This design was run with a modified .lib file in place of the original IHP SG13G2 PDK's. Gate delays, capacitances and power were changed (see the excerpt below), so these are not the results of the original IHP SG13G2. The PDK's .lef, .gds and wire RC files are unchanged.

--- src/rtl/mac_operand_feeder.sv ---
// Operand feeder for mac_array: buffers A/B beats in a FIFO and, per job command,
// emits a num_valid strobe followed by exactly K gapless beats (zeros otherwise).
module mac_operand_feeder #(
  parameter int MULER_WIDTH = 8,
  parameter int NUM_WIDTH   = 16,
  parameter int ROW_SIZE    = 8,
  parameter int COLUMN_SIZE = 8,
  parameter int FIFO_DEPTH  = 16,
  parameter int GAP_CYCLES  = 0
) (
  input  logic                               clk,
  input  logic                               rst,
  input  logic                               cmd_valid,
  output logic                               cmd_ready,
  input  logic [NUM_WIDTH-1:0]               cmd_num,
  input  logic                               op_valid,
  output logic                               op_ready,
  input  logic [ROW_SIZE*MULER_WIDTH-1:0]    op_a,
  input  logic [COLUMN_SIZE*MULER_WIDTH-1:0] op_b,
  output logic                               num_valid,
  output logic [NUM_WIDTH-1:0]               num,
  output logic [ROW_SIZE*MULER_WIDTH-1:0]    data_a,
  output logic [COLUMN_SIZE*MULER_WIDTH-1:0] data_b,
  output logic                               busy,
  output logic                               done,
  output logic                               err_cmd
);

  localparam int AW    = $clog2(FIFO_DEPTH);
  localparam int A_W   = ROW_SIZE * MULER_WIDTH;
  localparam int B_W   = COLUMN_SIZE * MULER_WIDTH;
  localparam int GW    = $clog2(GAP_CYCLES + 2);

  typedef enum logic [2:0] {
    S_IDLE,
    S_WAIT,
    S_ISSUE,
    S_STREAM,
    S_GAP
  } state_t;

  state_t state, state_nx;

  logic [A_W-1:0]       mem_a [FIFO_DEPTH];
  logic [B_W-1:0]       mem_b [FIFO_DEPTH];
  logic [AW-1:0]        wr_ptr, rd_ptr;
  logic [AW:0]          count;
  logic [NUM_WIDTH-1:0] k_q;
  logic [NUM_WIDTH-1:0] rem;
  logic [GW-1:0]        gap_cnt;
  logic                 push, pop, cmd_fire, cmd_bad;

  assign op_ready  = !rst && (count < (AW+1)'(FIFO_DEPTH));
  assign cmd_ready = !rst && (state == S_IDLE);
  assign push      = op_valid && op_ready;
  assign cmd_fire  = cmd_valid && cmd_ready;
  assign cmd_bad   = (cmd_num == '0) || (cmd_num > NUM_WIDTH'(FIFO_DEPTH));
  assign busy      = (state != S_IDLE);
  // A beat leaves the FIFO on every edge that lands in STREAM, so the popped
  // entry is registered straight onto data_a/data_b for that cycle.
  assign pop       = (state_nx == S_STREAM);

  // NOTE: state_nx takes its default before the case, so no path leaves it unassigned and no latch is inferred.
  always_comb begin
    state_nx = state;
    unique case (state)
      S_IDLE:   if (cmd_fire && !cmd_bad) state_nx = S_WAIT;
      S_WAIT:   if (NUM_WIDTH'(count) >= k_q) state_nx = S_ISSUE;
      S_ISSUE:  state_nx = S_STREAM;
      S_STREAM: if (rem == NUM_WIDTH'(1)) state_nx = (GAP_CYCLES == 0) ? S_IDLE : S_GAP;
      S_GAP:    if (gap_cnt == GW'(GAP_CYCLES - 1)) state_nx = S_IDLE;
      default:  state_nx = S_IDLE;
    endcase
  end

  // NOTE: FIFO storage is not reset; pointers and count alone define which entries are live.
  always_ff @(posedge clk) begin
    if (push) begin
      mem_a[wr_ptr] <= op_a;
      mem_b[wr_ptr] <= op_b;
    end
  end

  // NOTE: all state here uses non-blocking assignments so every register samples pre-edge values.
  always_ff @(posedge clk) begin
    if (rst) begin
      state     <= S_IDLE;
      wr_ptr    <= '0;
      rd_ptr    <= '0;
      count     <= '0;
      k_q       <= '0;
      rem       <= '0;
      gap_cnt   <= '0;
      num_valid <= 1'b0;
      num       <= '0;
      data_a    <= '0;
      data_b    <= '0;
      done      <= 1'b0;
      err_cmd   <= 1'b0;
    end else begin
      state <= state_nx;
      if (push) wr_ptr <= wr_ptr + AW'(1);
      if (pop)  rd_ptr <= rd_ptr + AW'(1);
      case ({push, pop})
        2'b10:   count <= count + (AW+1)'(1);
        2'b01:   count <= count - (AW+1)'(1);
        default: count <= count;
      endcase

      if (cmd_fire && !cmd_bad) k_q <= cmd_num;
      if (state == S_ISSUE)       rem <= k_q;
      else if (state == S_STREAM) rem <= rem - NUM_WIDTH'(1);
      if (state == S_STREAM)      gap_cnt <= '0;
      else if (state == S_GAP)    gap_cnt <= gap_cnt + GW'(1);

      // Outputs are registered from the next state so they line up with the state they belong to.
      num_valid <= (state_nx == S_ISSUE);
      num       <= (state_nx == S_ISSUE) ? k_q : '0;
      data_a    <= pop ? mem_a[rd_ptr] : '0;
      data_b    <= pop ? mem_b[rd_ptr] : '0;
      done      <= (state == S_STREAM) && (rem == NUM_WIDTH'(1));
      err_cmd   <= cmd_fire && cmd_bad;
    end
  end

endmodule

--- config.mk ---
export PLATFORM = ihp-sg13g2
export DESIGN_NAME = mac_operand_feeder
export DESIGN_NICKNAME = d
export VERILOG_FILES = /design/src/rtl/mac_operand_feeder.sv
export SDC_FILE = /design/constraint.sdc
export NUM_CORES = 2
export LEC_CHECK = 0
export ABC_AREA = 1
export BUFFER_PORTS_ARGS = -buffer_cell sg13g2_buf_2
export CAP_MARGIN = 10
export CORE_UTILIZATION = 55
export DETAILED_ROUTE_END_ITERATION = 8
export GPL_ROUTABILITY_DRIVEN = 0
export LIB_FILES = /design/modified/sg13g2_stdcell_typ_1p20V_25C.lib
export PLACE_DENSITY = 0.83
export SYNTH_ARGS = -nofsm -noshare
export SYNTH_HDL_FRONTEND = slang
export SYNTH_SLANG_ARGS = --single-unit
--- constraint.sdc ---
create_clock -name clk -period 1.9 [get_ports clk]
set_input_delay 0.38 -clock clk [delete_from_list [all_inputs] [get_ports clk]]
set_output_delay 0.38 -clock clk [all_outputs]
set_load 0.01 [all_outputs]
--- ihp-sg13g2_excerpts/config.mk ---
# From ihp-sg13g2/config.mk (excerpt)
# The design's config.mk overrides what is set with ?=.
export DONT_USE_CELLS += \
sg13g2_lgcp_1 \
sg13g2_sighold \
sg13g2_slgcp_1 \
sg13g2_dfrbp_2
export IO_PLACER_V ?= Metal2
export IO_PLACER_H ?= Metal3
export MIN_ROUTING_LAYER    ?= Metal2
export MAX_ROUTING_LAYER    ?= Metal5
--- ihp-sg13g2_excerpts/tech.lef ---
# From ihp-sg13g2/lef/sg13g2_tech.lef (excerpt)
LAYER Metal2
  TYPE ROUTING ;
  DIRECTION VERTICAL ;
  PITCH 0.48 ;
  WIDTH 0.20 ;
END Metal2
LAYER Metal3
  TYPE ROUTING ;
  DIRECTION HORIZONTAL ;
  PITCH 0.42 ;
  WIDTH 0.20 ;
END Metal3
LAYER Metal4
  TYPE ROUTING ;
  DIRECTION VERTICAL ;
  PITCH 0.48 ;
  WIDTH 0.20 ;
END Metal4
LAYER Metal5
  TYPE ROUTING ;
  DIRECTION HORIZONTAL ;
  PITCH 0.42 ;
  WIDTH 0.20 ;
END Metal5
# From ihp-sg13g2/lef/sg13g2_stdcell.lef (excerpt)
SITE CoreSite
  CLASS CORE ;
  SIZE 0.48 BY 3.78 ;
END CoreSite
--- ihp-sg13g2_excerpts/setRC.tcl ---
# From ihp-sg13g2/setRC.tcl (excerpt)
# kohm/um and pF/um, for estimates until the routed wires are extracted.
set_layer_rc -layer Metal2 -resistance 2.53519E-03 -capacitance 1.69121E-04
set_layer_rc -layer Metal3 -resistance 1.54329E-03 -capacitance 1.82832E-04
set_layer_rc -layer Metal4 -resistance 6.31424E-04 -capacitance 1.66454E-04
set_layer_rc -layer Metal5 -resistance 6.84051E-04 -capacitance 8.57431E-05
set_wire_rc -signal -resistance 2.07259E-03 -capacitance 1.73072E-04
set_wire_rc -clock -resistance 2.48603E-03 -capacitance 1.44812E-04
--- ihp-sg13g2_excerpts/modified/cells.lib ---
/* Modified .lib (not the original IHP SG13G2 values) */
/* Excerpt of the modified library that the flow read. Cells: for some kinds of gate, the type with
   the most instances after synthesis. It also covers part of the worst setup path after synthesis.
   Delay tables are given for some arcs of that path, cut to the rows and columns near its slews and
   loads. Where several tables fit an arc's edges, the slowest sets its delay; tables that set no
   delay on this path are left out. The other tables are samples, cut to their first index points.
   Other cells, attributes and tables are omitted. */
/* /design/modified/sg13g2_stdcell_typ_1p20V_25C.lib (modified) */
library (sg13g2_stdcell_typ_1p20V_25C) {
  delay_model : table_lookup;
  capacitive_load_unit (1,pf);
  leakage_power_unit : "1pW";
  time_unit : "1ns";
  voltage_unit : "1V";
  input_threshold_pct_fall : 50;
  input_threshold_pct_rise : 50;
  nom_voltage : 1.2;
  output_threshold_pct_fall : 50;
  output_threshold_pct_rise : 50;
  slew_lower_threshold_pct_fall : 20;
  slew_lower_threshold_pct_rise : 20;
  slew_upper_threshold_pct_fall : 80;
  slew_upper_threshold_pct_rise : 80;
  power_lut_template (POWER_7x7ds1) {
    variable_1 : input_transition_time;
    variable_2 : total_output_net_capacitance;
  }
  lu_table_template (TIMING_DELAY_7x7ds1) {
    variable_1 : input_net_transition;
    variable_2 : total_output_net_capacitance;
  }
  power_lut_template (passive_POWER_7x1ds1) {
    variable_1 : input_transition_time;
  }
  cell (sg13g2_a21o_1) {
    area : 12.7008;
    cell_leakage_power : 129.803;
    pin (X) {
      direction : "output";
      function : "((A1*A2)+B1)";
      max_capacitance : 0.3;
      timing () {
        related_pin : "A1";
        timing_sense : positive_unate;
        timing_type : combinational;
        cell_rise (TIMING_DELAY_7x7ds1) {
          index_1 ("0.0186, 0.0966");
          index_2 ("0.001, 0.0234");
          values ( \
            "0.117922, 0.221132", \
            "0.170299, 0.27369" \
          );
        }
      }
    }
    pin (A1) {
      direction : "input";
      capacitance : 0.00342415;
    }
    pin (A2) {
      direction : "input";
      capacitance : 0.00353725;
    }
    pin (B1) {
      direction : "input";
      capacitance : 0.00331585;
    }
  }
  cell (sg13g2_and4_1) {
    area : 14.5152;
    cell_leakage_power : 107.855;
    pin (X) {
      direction : "output";
      function : "(A*B*C*D)";
      max_capacitance : 0.3;
      timing () {
        related_pin : "A";
        timing_sense : positive_unate;
        timing_type : combinational;
        cell_rise (TIMING_DELAY_7x7ds1) {
          index_1 ("0.0186, 0.0966");
          index_2 ("0.001, 0.0234, 0.039");
          values ( \
            "0.169537, 0.293009, 0.360905", \
            "0.214351, 0.338845, 0.406621" \
          );
        }
      }
    }
    pin (A) {
      direction : "input";
      capacitance : 0.00293851;
    }
    pin (B) {
      direction : "input";
      capacitance : 0.00309478;
    }
    pin (C) {
      direction : "input";
      capacitance : 0.00308908;
    }
    pin (D) {
      direction : "input";
      capacitance : 0.00309895;
    }
  }
  cell (sg13g2_buf_4) {
    area : 14.5152;
    cell_leakage_power : 259.763;
    pin (X) {
      direction : "output";
      function : "A";
      max_capacitance : 1.2;
      timing () {
        related_pin : "A";
        timing_sense : positive_unate;
        timing_type : combinational;
        cell_fall (TIMING_DELAY_7x7ds1) {
          index_1 ("0.0186, 0.0966, 0.174");
          index_2 ("0.001, 0.0936, 0.156");
          values ( \
            "0.0643179, 0.130445, 0.166921", \
            "0.10284, 0.170007, 0.206644", \
            "0.128261, 0.197576, 0.23418" \
          );
        }
      }
    }
    pin (A) {
      direction : "input";
      capacitance : 0.00314683;
    }
  }
  cell (sg13g2_dfrbpq_1) {
    area : 48.9888;
    cell_leakage_power : 469.675;
    pin (Q) {
      direction : "output";
      function : "IQ";
      max_capacitance : 0.3;
      timing () {
        related_pin : "CLK";
        timing_sense : non_unate;
        timing_type : rising_edge;
        cell_fall (TIMING_DELAY_7x7ds1) {
          index_1 ("0.0186, 0.0966");
          index_2 ("0.001, 0.0234, 0.039, 0.0648");
          values ( \
            "0.228342, 0.309495, 0.360722, 0.445271", \
            "0.284003, 0.365342, 0.416772, 0.501277" \
          );
        }
      }
    }
    pin (CLK) {
      direction : "input";
      capacitance : 0.00235423;
      internal_power () {
        rise_power (passive_POWER_7x1ds1) {
          index_1 ("0.0186, 0.0966");
          values ( \
            "0.0176749, 0.0170568" \
          );
        }
      }
    }
    pin (D) {
      direction : "input";
      capacitance : 0.00120668;
    }
    pin (RESET_B) {
      direction : "input";
      capacitance : 0.00432366;
    }
    ff (IQ,IQN) {
      clear : "RESET_B'";
      clocked_on : "CLK";
      next_state : "D";
    }
  }
  cell (sg13g2_inv_1) {
    area : 5.4432;
    cell_leakage_power : 58.593;
    pin (Y) {
      direction : "output";
      function : "!(A)";
      max_capacitance : 0.3;
    }
    pin (A) {
      direction : "input";
      capacitance : 0.00272408;
    }
  }
  cell (sg13g2_inv_4) {
    area : 10.8864;
    pin (Y) {
      direction : "output";
      function : "!(A)";
      max_capacitance : 1.2;
      timing () {
        related_pin : "A";
        timing_sense : negative_unate;
        timing_type : combinational;
        cell_rise (TIMING_DELAY_7x7ds1) {
          index_1 ("0.0186, 0.0966");
          index_2 ("0.001, 0.0936");
          values ( \
            "0.0178797, 0.0903183", \
            "0.0332406, 0.135702" \
          );
        }
      }
    }
    pin (A) {
      direction : "input";
      capacitance : 0.01066;
    }
  }
  cell (sg13g2_nand2_1) {
    area : 7.2576;
    cell_leakage_power : 62.5591;
    pin (Y) {
      direction : "output";
      function : "!(A*B)";
      max_capacitance : 0.3;
      internal_power () {
        related_pin : "B";
        rise_power (POWER_7x7ds1) {
          index_1 ("0.0186, 0.0966, 0.174");
          index_2 ("0.001, 0.0234, 0.039");
          values ( \
            "0.0035294, 0.00379634, 0.00375169", \
            "0.00325338, 0.00355004, 0.00355944", \
            "0.00346387, 0.00343846, 0.0035056" \
          );
        }
      }
    }
    pin (A) {
      direction : "input";
      capacitance : 0.00259734;
    }
    pin (B) {
      direction : "input";
      capacitance : 0.00268031;
    }
  }
  cell (sg13g2_nand2_2) {
    area : 10.8864;
    pin (Y) {
      direction : "output";
      function : "!(A*B)";
      max_capacitance : 0.6;
      timing () {
        related_pin : "A";
        timing_sense : negative_unate;
        timing_type : combinational;
        cell_rise (TIMING_DELAY_7x7ds1) {
          index_1 ("0.0186, 0.0966");
          index_2 ("0.001, 0.0468");
          values ( \
            "0.0194226, 0.0823584", \
            "0.0370233, 0.122884" \
          );
        }
      }
    }
    pin (A) {
      direction : "input";
      capacitance : 0.00503246;
    }
    pin (B) {
      direction : "input";
      capacitance : 0.00514182;
    }
  }
  cell (sg13g2_nand3_1) {
    area : 9.072;
    pin (Y) {
      direction : "output";
      function : "!(A*B*C)";
      max_capacitance : 0.3;
      timing () {
        related_pin : "C";
        timing_sense : negative_unate;
        timing_type : combinational;
        cell_fall (TIMING_DELAY_7x7ds1) {
          index_1 ("0.0186, 0.0966");
          index_2 ("0.001, 0.0234");
          values ( \
            "0.0542935, 0.182887", \
            "0.0787483, 0.212575" \
          );
        }
      }
    }
    pin (A) {
      direction : "input";
      capacitance : 0.00259179;
    }
    pin (B) {
      direction : "input";
      capacitance : 0.00270854;
    }
    pin (C) {
      direction : "input";
      capacitance : 0.00268125;
    }
  }
  cell (sg13g2_nor2_1) {
    area : 7.2576;
    cell_leakage_power : 82.0943;
    pin (Y) {
      direction : "output";
      function : "!(A+B)";
      max_capacitance : 0.3;
    }
    pin (A) {
      direction : "input";
      capacitance : 0.00370963;
    }
    pin (B) {
      direction : "input";
      capacitance : 0.00356125;
    }
  }
  cell (sg13g2_nor2_2) {
    area : 10.8864;
    pin (Y) {
      direction : "output";
      function : "!(A+B)";
      max_capacitance : 0.3;
      timing () {
        related_pin : "B";
        timing_sense : negative_unate;
        timing_type : combinational;
        cell_rise (TIMING_DELAY_7x7ds1) {
          index_1 ("0.0186, 0.0966");
          index_2 ("0.001, 0.0234, 0.039");
          values ( \
            "0.0391367, 0.12514, 0.182668", \
            "0.064997, 0.167885, 0.226706" \
          );
        }
      }
    }
    pin (A) {
      direction : "input";
      capacitance : 0.00708005;
    }
    pin (B) {
      direction : "input";
      capacitance : 0.00683727;
    }
  }
  cell (sg13g2_o21ai_1) {
    area : 9.072;
    cell_leakage_power : 94.98;
    pin (Y) {
      direction : "output";
      function : "!((A1+A2)*B1)";
      max_capacitance : 0.3;
      timing () {
        related_pin : "A1";
        timing_sense : negative_unate;
        timing_type : combinational;
        cell_rise (TIMING_DELAY_7x7ds1) {
          index_1 ("0.0186, 0.0966");
          index_2 ("0.001, 0.0234, 0.039");
          values ( \
            "0.0855571, 0.286243, 0.42366", \
            "0.122046, 0.327721, 0.4655" \
          );
        }
      }
      internal_power () {
        related_pin : "B1";
        rise_power (POWER_7x7ds1) {
          index_1 ("0.0186, 0.0966");
          index_2 ("0.001, 0.0234");
          values ( \
            "0.00233029, 0.00303695", \
            "0.00211926, 0.00271218" \
          );
        }
      }
    }
    pin (A1) {
      direction : "input";
      capacitance : 0.00384357;
    }
    pin (A2) {
      direction : "input";
      capacitance : 0.00380828;
    }
    pin (B1) {
      direction : "input";
      capacitance : 0.00365898;
    }
  }
  cell (sg13g2_or3_1) {
    area : 12.7008;
    cell_leakage_power : 159.719;
    pin (X) {
      direction : "output";
      function : "(A+B+C)";
      max_capacitance : 0.3;
      timing () {
        related_pin : "A";
        timing_sense : positive_unate;
        timing_type : combinational;
        cell_rise (TIMING_DELAY_7x7ds1) {
          index_1 ("0.0186, 0.0966");
          index_2 ("0.001, 0.0234, 0.039");
          values ( \
            "0.0832778, 0.170534, 0.22692", \
            "0.13602, 0.223785, 0.28012" \
          );
        }
      }
    }
    pin (A) {
      direction : "input";
      capacitance : 0.00295742;
    }
    pin (B) {
      direction : "input";
      capacitance : 0.0028815;
    }
    pin (C) {
      direction : "input";
      capacitance : 0.00273951;
    }
  }
  cell (sg13g2_tiehi) {
    area : 7.2576;
    cell_leakage_power : 54.0015;
    pin (L_HI) {
      direction : "output";
      function : "1";
    }
  }
  cell (sg13g2_xnor2_1) {
    area : 14.5152;
    cell_leakage_power : 185.029;
    pin (Y) {
      direction : "output";
      function : "!(A^B)";
      max_capacitance : 0.3;
      timing () {
        related_pin : "B";
        timing_sense : positive_unate;
        timing_type : combinational;
        when : "A";
        cell_fall (TIMING_DELAY_7x7ds1) {
          index_1 ("0.0186, 0.0966, 0.174");
          index_2 ("0.001, 0.0234, 0.039");
          values ( \
            "0.0719399, 0.16319, 0.226812", \
            "0.103958, 0.197621, 0.261463", \
            "0.124748, 0.219568, 0.283388" \
          );
        }
      }
    }
    pin (A) {
      direction : "input";
      capacitance : 0.0069148;
    }
    pin (B) {
      direction : "input";
      capacitance : 0.00625862;
    }
  }
}
# results with the modified .lib
### Cells and area after synthesis, for the excerpt's cell types

Cells by type
* nand2_1: count 3214, area of all instances 23325.9 um2
* dfrbpq_1: count 2244, area of all instances 109930.9 um2
* o21ai_1: count 2074, area of all instances 18815.3 um2
* nand3_1: count 824, area of all instances 7475.3 um2
* buf_4: count 468, area of all instances 6793.1 um2
* inv_1: count 373, area of all instances 2030.3 um2
* a21o_1: count 141, area of all instances 1790.8 um2
* nand2_2: count 13, area of all instances 141.5 um2
* xnor2_1: count 9, area of all instances 130.6 um2
* nor2_1: count 7, area of all instances 50.8 um2
* inv_4: count 6, area of all instances 65.3 um2
* or3_1: count 2, area of all instances 25.4 um2
* nor2_2: count 2, area of all instances 21.8 um2
* and4_1: count 1, area of all instances 14.5 um2
* tiehi: count 1, area of all instances 7.3 um2
* types not in the excerpt (11): count 2145, area of all instances 20444.7 um2
* all cells: count 11524, area of all instances 191063.6 um2

### Worst setup path after synthesis, arc by arc

Ideal clock, no wire load.

* path type: register to register
* clock arrival at the launching flip-flop: 0.0000 ns

Arcs
* dfrbpq_1: pins CLK -> Q, edge in and out rise -> fall, input slew 0.0000 ns, load capacitance 0.0235 pF, cell delay 0.2966 ns, output arrival 0.2966 ns
* inv_8: pins A -> Y, edge in and out fall -> rise, input slew 0.1170 ns, load capacitance 0.0094 pF, cell delay 0.0390 ns, output arrival 0.3356 ns
* nand3_1: pins C -> Y, edge in and out rise -> fall, input slew 0.0312 ns, load capacitance 0.0030 pF, cell delay 0.0699 ns, output arrival 0.4055 ns
* buf_4: pins A -> X, edge in and out fall -> fall, input slew 0.0499 ns, load capacitance 0.0165 pF, cell delay 0.0909 ns, output arrival 0.4964 ns
* inv_4: pins A -> Y, edge in and out fall -> rise, input slew 0.0295 ns, load capacitance 0.0053 pF, cell delay 0.0236 ns, output arrival 0.5199 ns
* nand3_1: pins A -> Y, edge in and out rise -> fall, input slew 0.0163 ns, load capacitance 0.0030 pF, cell delay 0.0526 ns, output arrival 0.5726 ns
* buf_4: pins A -> X, edge in and out fall -> fall, input slew 0.0494 ns, load capacitance 0.0155 pF, cell delay 0.0899 ns, output arrival 0.6625 ns
* nor2_2: pins B -> Y, edge in and out fall -> rise, input slew 0.0288 ns, load capacitance 0.0114 pF, cell delay 0.0835 ns, output arrival 0.7460 ns
* nand2_2: pins A -> Y, edge in and out rise -> fall, input slew 0.0831 ns, load capacitance 0.0078 pF, cell delay 0.0595 ns, output arrival 0.8055 ns
* inv_2: pins A -> Y, edge in and out fall -> rise, input slew 0.0447 ns, load capacitance 0.0051 pF, cell delay 0.0320 ns, output arrival 0.8375 ns
* nand2_2: pins A -> Y, edge in and out rise -> fall, input slew 0.0246 ns, load capacitance 0.0156 pF, cell delay 0.0589 ns, output arrival 0.8964 ns
* inv_4: pins A -> Y, edge in and out fall -> rise, input slew 0.0583 ns, load capacitance 0.0078 pF, cell delay 0.0321 ns, output arrival 0.9284 ns
* nand2_2: pins A -> Y, edge in and out rise -> fall, input slew 0.0245 ns, load capacitance 0.0072 pF, cell delay 0.0409 ns, output arrival 0.9694 ns
* buf_8: pins A -> X, edge in and out fall -> fall, input slew 0.0415 ns, load capacitance 0.0378 pF, cell delay 0.0896 ns, output arrival 1.0590 ns
* inv_8: pins A -> Y, edge in and out fall -> rise, input slew 0.0312 ns, load capacitance 0.0079 pF, cell delay 0.0228 ns, output arrival 1.0817 ns
* nand3_1: pins A -> Y, edge in and out rise -> fall, input slew 0.0153 ns, load capacitance 0.0088 pF, cell delay 0.0857 ns, output arrival 1.1674 ns
* xnor2_1: pins B -> Y, edge in and out fall -> fall, input slew 0.0934 ns, load capacitance 0.0050 pF, cell delay 0.1191 ns, output arrival 1.2866 ns
* nand2_2: pins A -> Y, edge in and out fall -> rise, input slew 0.0513 ns, load capacitance 0.0026 pF, cell delay 0.0294 ns, output arrival 1.3159 ns
* nand3_1: pins A -> Y, edge in and out rise -> fall, input slew 0.0221 ns, load capacitance 0.0026 pF, cell delay 0.0519 ns, output arrival 1.3678 ns
* nand2_1: pins A -> Y, edge in and out fall -> rise, input slew 0.0447 ns, load capacitance 0.0055 pF, cell delay 0.0418 ns, output arrival 1.4096 ns
* inv_2: pins A -> Y, edge in and out rise -> fall, input slew 0.0370 ns, load capacitance 0.0012 pF, cell delay 0.0231 ns, output arrival 1.4327 ns

* arrival time: 1.4327 ns
* data required time: 1.7297 ns
* slack: 0.2970 ns

# results with the modified .lib
==> results_dict.tcl <==
set metrics [dict create \
    cap_violations 0 \
    vias 91200 \
    end_kind "flop" \
    worstPathRequired_ps 2120 \
    drc_errors 0 \
    critPathLaunchType "flop" \
    cts_made_buffers 362 \
    power_density_mw_per_mm2 810 \
    synth.most_common_cell "nand2_1" \
    hold-worst-slack_ps 175 \
    yosysWarnings 1 \
    setup_viol 0 \
    grt_antenna_before_repair 3 \
    synthesis.area_mm2 0.191 \
    holdPathStages 5 \
    rrSetupSlack_ps 30 \
    post-route-period-util 0.982 \
    syn_area_per_cell_um2 16.6 \
    violations "max-fanout violations" \
    nNetsFinal 15500 \
    max_freq_mhz 536 \
    cts_tree "done" \
    finalMaxSlewViolations 0 \
    cts_sinks 2244 \
    setup_tns_ps 0 \
    ant_nets 0 \
    globalRouteOverflowTotal 0 \
    cts-root-buf "buf_16" \
    yosysUniqueCellTypes 26 \
    die_x_um 624 \
    synth_top_area_cell "dfrbpq_1" \
    yosys-top-cells-area "dfrbpq_1 (58%), nand2_1 (12%), o21ai_1 (9.8%), nand2b_1 (4.9%), nand3_1 (3.9%)" \
    r2r_start "count[4]" \
    num_io_pins 298 \
    tightest_slew_ps 328 \
    drive_above_1_share 0.0927 \
    min_period_ps 1870 \
    num_tap_cells 0 \
    routed_wl_um 434000 \
    start_util 0.554 \
    dp_hpwl_um 323000 \
    groute.usage.overall 0.138 \
    dieHeight_um 624 \
    clk_pin_slew_ps 20 \
    path_class "reg2reg" \
    rows 155 \
    viasPerCell 5.94 \
    drv_fanout 1 \
    metal2_usage 0.342 \
    metal3_usage 0.214 \
    min_to "err_cmd" \
    vdd_ir_drop_max_v 0.0258 \
    crit_fanout 8 \
    fin_worst_skew_ps 13.2 \
    slew-limit-headroom 0.869 \
    areaGrowthSynthToFinish_pct 21.5 \
    yosysSeqAreaShare 0.575 \
    grt_pass1_wl_um 648000 \
    clk_latency_ps 460 \
    placed_area_mm2 0.213 \
    rr_endpoint "mem_a[8][20]" \
    dpl.cell_count 15000 \
    grt_max_degree 17 \
    final_cells 15400 \
    timing.final.hold_violations 0 \
    first_global_vias 88000 \
    synth_seq_cells 2244 \
    grtUsagemetal4 0.00792 \
    cp.arrival_ps 2090 \
    core_area_mm2 0.345 \
    die-area_mm2 0.390 \
    synthCells 11500 \
    wire_per_inst_um 28.2 \
    status "complete, but fails checks" \
    drtIter0Drc 6779 \
    power_uw 188000 \
    h-tree-depth 6 \
    ctsLongestPathBuffers 4 \
    port_buffers 297 \
    synthTopCellsByCount "nand2_1 (3214), dfrbpq_1 (2244), o21ai_1 (2074), nand2b_1 (1028), nand3_1 (824)" \
    worstRegToRegCells 10 \
    drtPass1Iterations 5 \
    hold_class "in2reg" \
    fin_area_mm2 0.232 \
    hold_start "cmd_valid" \
    yosys.area.top_type_share 0.575 \
    ys.flop_type "dfrbpq_1" \
    p_leak_uw 7.69 \
    busiest_layer "Metal2" \
]
report_power, final:
| part | switching (uW) | internal (uW) |
|---|---|---|
| combinational | 2520 | 2780 |
| sequential | 783 | 108000 |
| clock | 13500 | 61000 |
| total | 16800 | 171000 |
through the flow:
stage / setup WS (ps) / util
after floorplan: 297 / -
after global placement: -459 / 0.617
after detailed placement: -496 / 0.617
after CTS: 0.0542 / 0.671
after global routing: -65.8 / 0.673
final: 33.9 / 0.673
registers in the layout, indices dropped and copies added, names as in the netlist, 5 cells and up:
| name | cells |
|---|---|
| k_q | 16 |
| rem | 16 |
| num | 16 |
| mem_b | 1024 |
| data_a | 64 |
| data_b | 64 |
| mem_a | 1024 |
| count | 5 |
how the worst max path moves through the flow:
| stage | from | to |
|---|---|---|
| final | count[4] | mem_a[8][20] |
| after global routing | count[4] | mem_b[11][51] |
| after CTS | rd_ptr[2] | data_a[49] |
| after detailed placement | rst | mem_b[12][53] |
| after global placement | rst | mem_b[12][62] |
| after floorplan | rem[2] | rem[15] |
layer usage:
metal   vias to the layer above  wire length, um
Metal1                    45300                -
Metal3                     4058           184000
Metal5                        -              472
Metal2                    41800           217000
Metal4                       54            32500
cell usage in the layout (no fill, tap or decap):
cell type / count
nor4_1: 5
inv_2: 10
inv_8: 3
and4_1: 1
o21ai_1: 2074
nand2b_1: 1028
nand2_1: 3208
antennanp: 2
inv_1: 367
or3_1: 2
buf_8: 9
nand3_1: 824
buf_4: 85
dfrbpq_1: 2239
nand2_2: 19
nand3b_1: 1
nor2_1: 4
a21o_1: 134
a221oi_1: 1
dfrbpq_2: 5
xnor2_1: 9
buf_1: 1278
tiehi: 2244
inv_4: 8
buf_2: 873
nor2_2: 5
nand4_1: 514
a21o_2: 7
tielo: 11
buf_16: 401
logic make-up after synthesis:
| family | after synthesis | share of synthesized area |
|---|---|---|
| AOI/OAI and AO/OA | 2216 | 0.108 |
| xor gates and xnor gates | 9 | 0.000684 |
| buffers and inverters | 1442 | 0.0750 |
| DFF | 2244 | 0.575 |
| other | 2 | 0.0000760 |
| and+or+nand+nor | 5611 | 0.241 |
critical path, stage by stage (launching register included):
cell and delay (ps):
dfrbpq_2 290, nor2_2 110, nand2_2 100, inv_4 70
nand3_1 100, inv_1 90, nand2_1 120, buf_2 210
buf_1 180, buf_1 190, o21ai_1 180
repair_timing:
action | CTS | global route
resized for setup | 79 | 214
pin swaps | 1 | 10
setup endpoints to repair | 373 | 1217
hold buffers | 0 | 0
setup buffers | 5 | 1
area by class of cell:
type / instances / area [um^2]
Clock buffer: 401 / 18200
Fill cell: 15900 / 113000
Timing Repair Buffer: 2245 / 18600
Clock inverter: 1 / 10.9
Sequential cell: 2244 / 110000
Tie cell: 2255 / 16400
Inverter: 387 / 2200
Antenna cell: 2 / 10.9
Multi-Input combinational cell: 7836 / 66800
(Power assumes the default switching activity.)
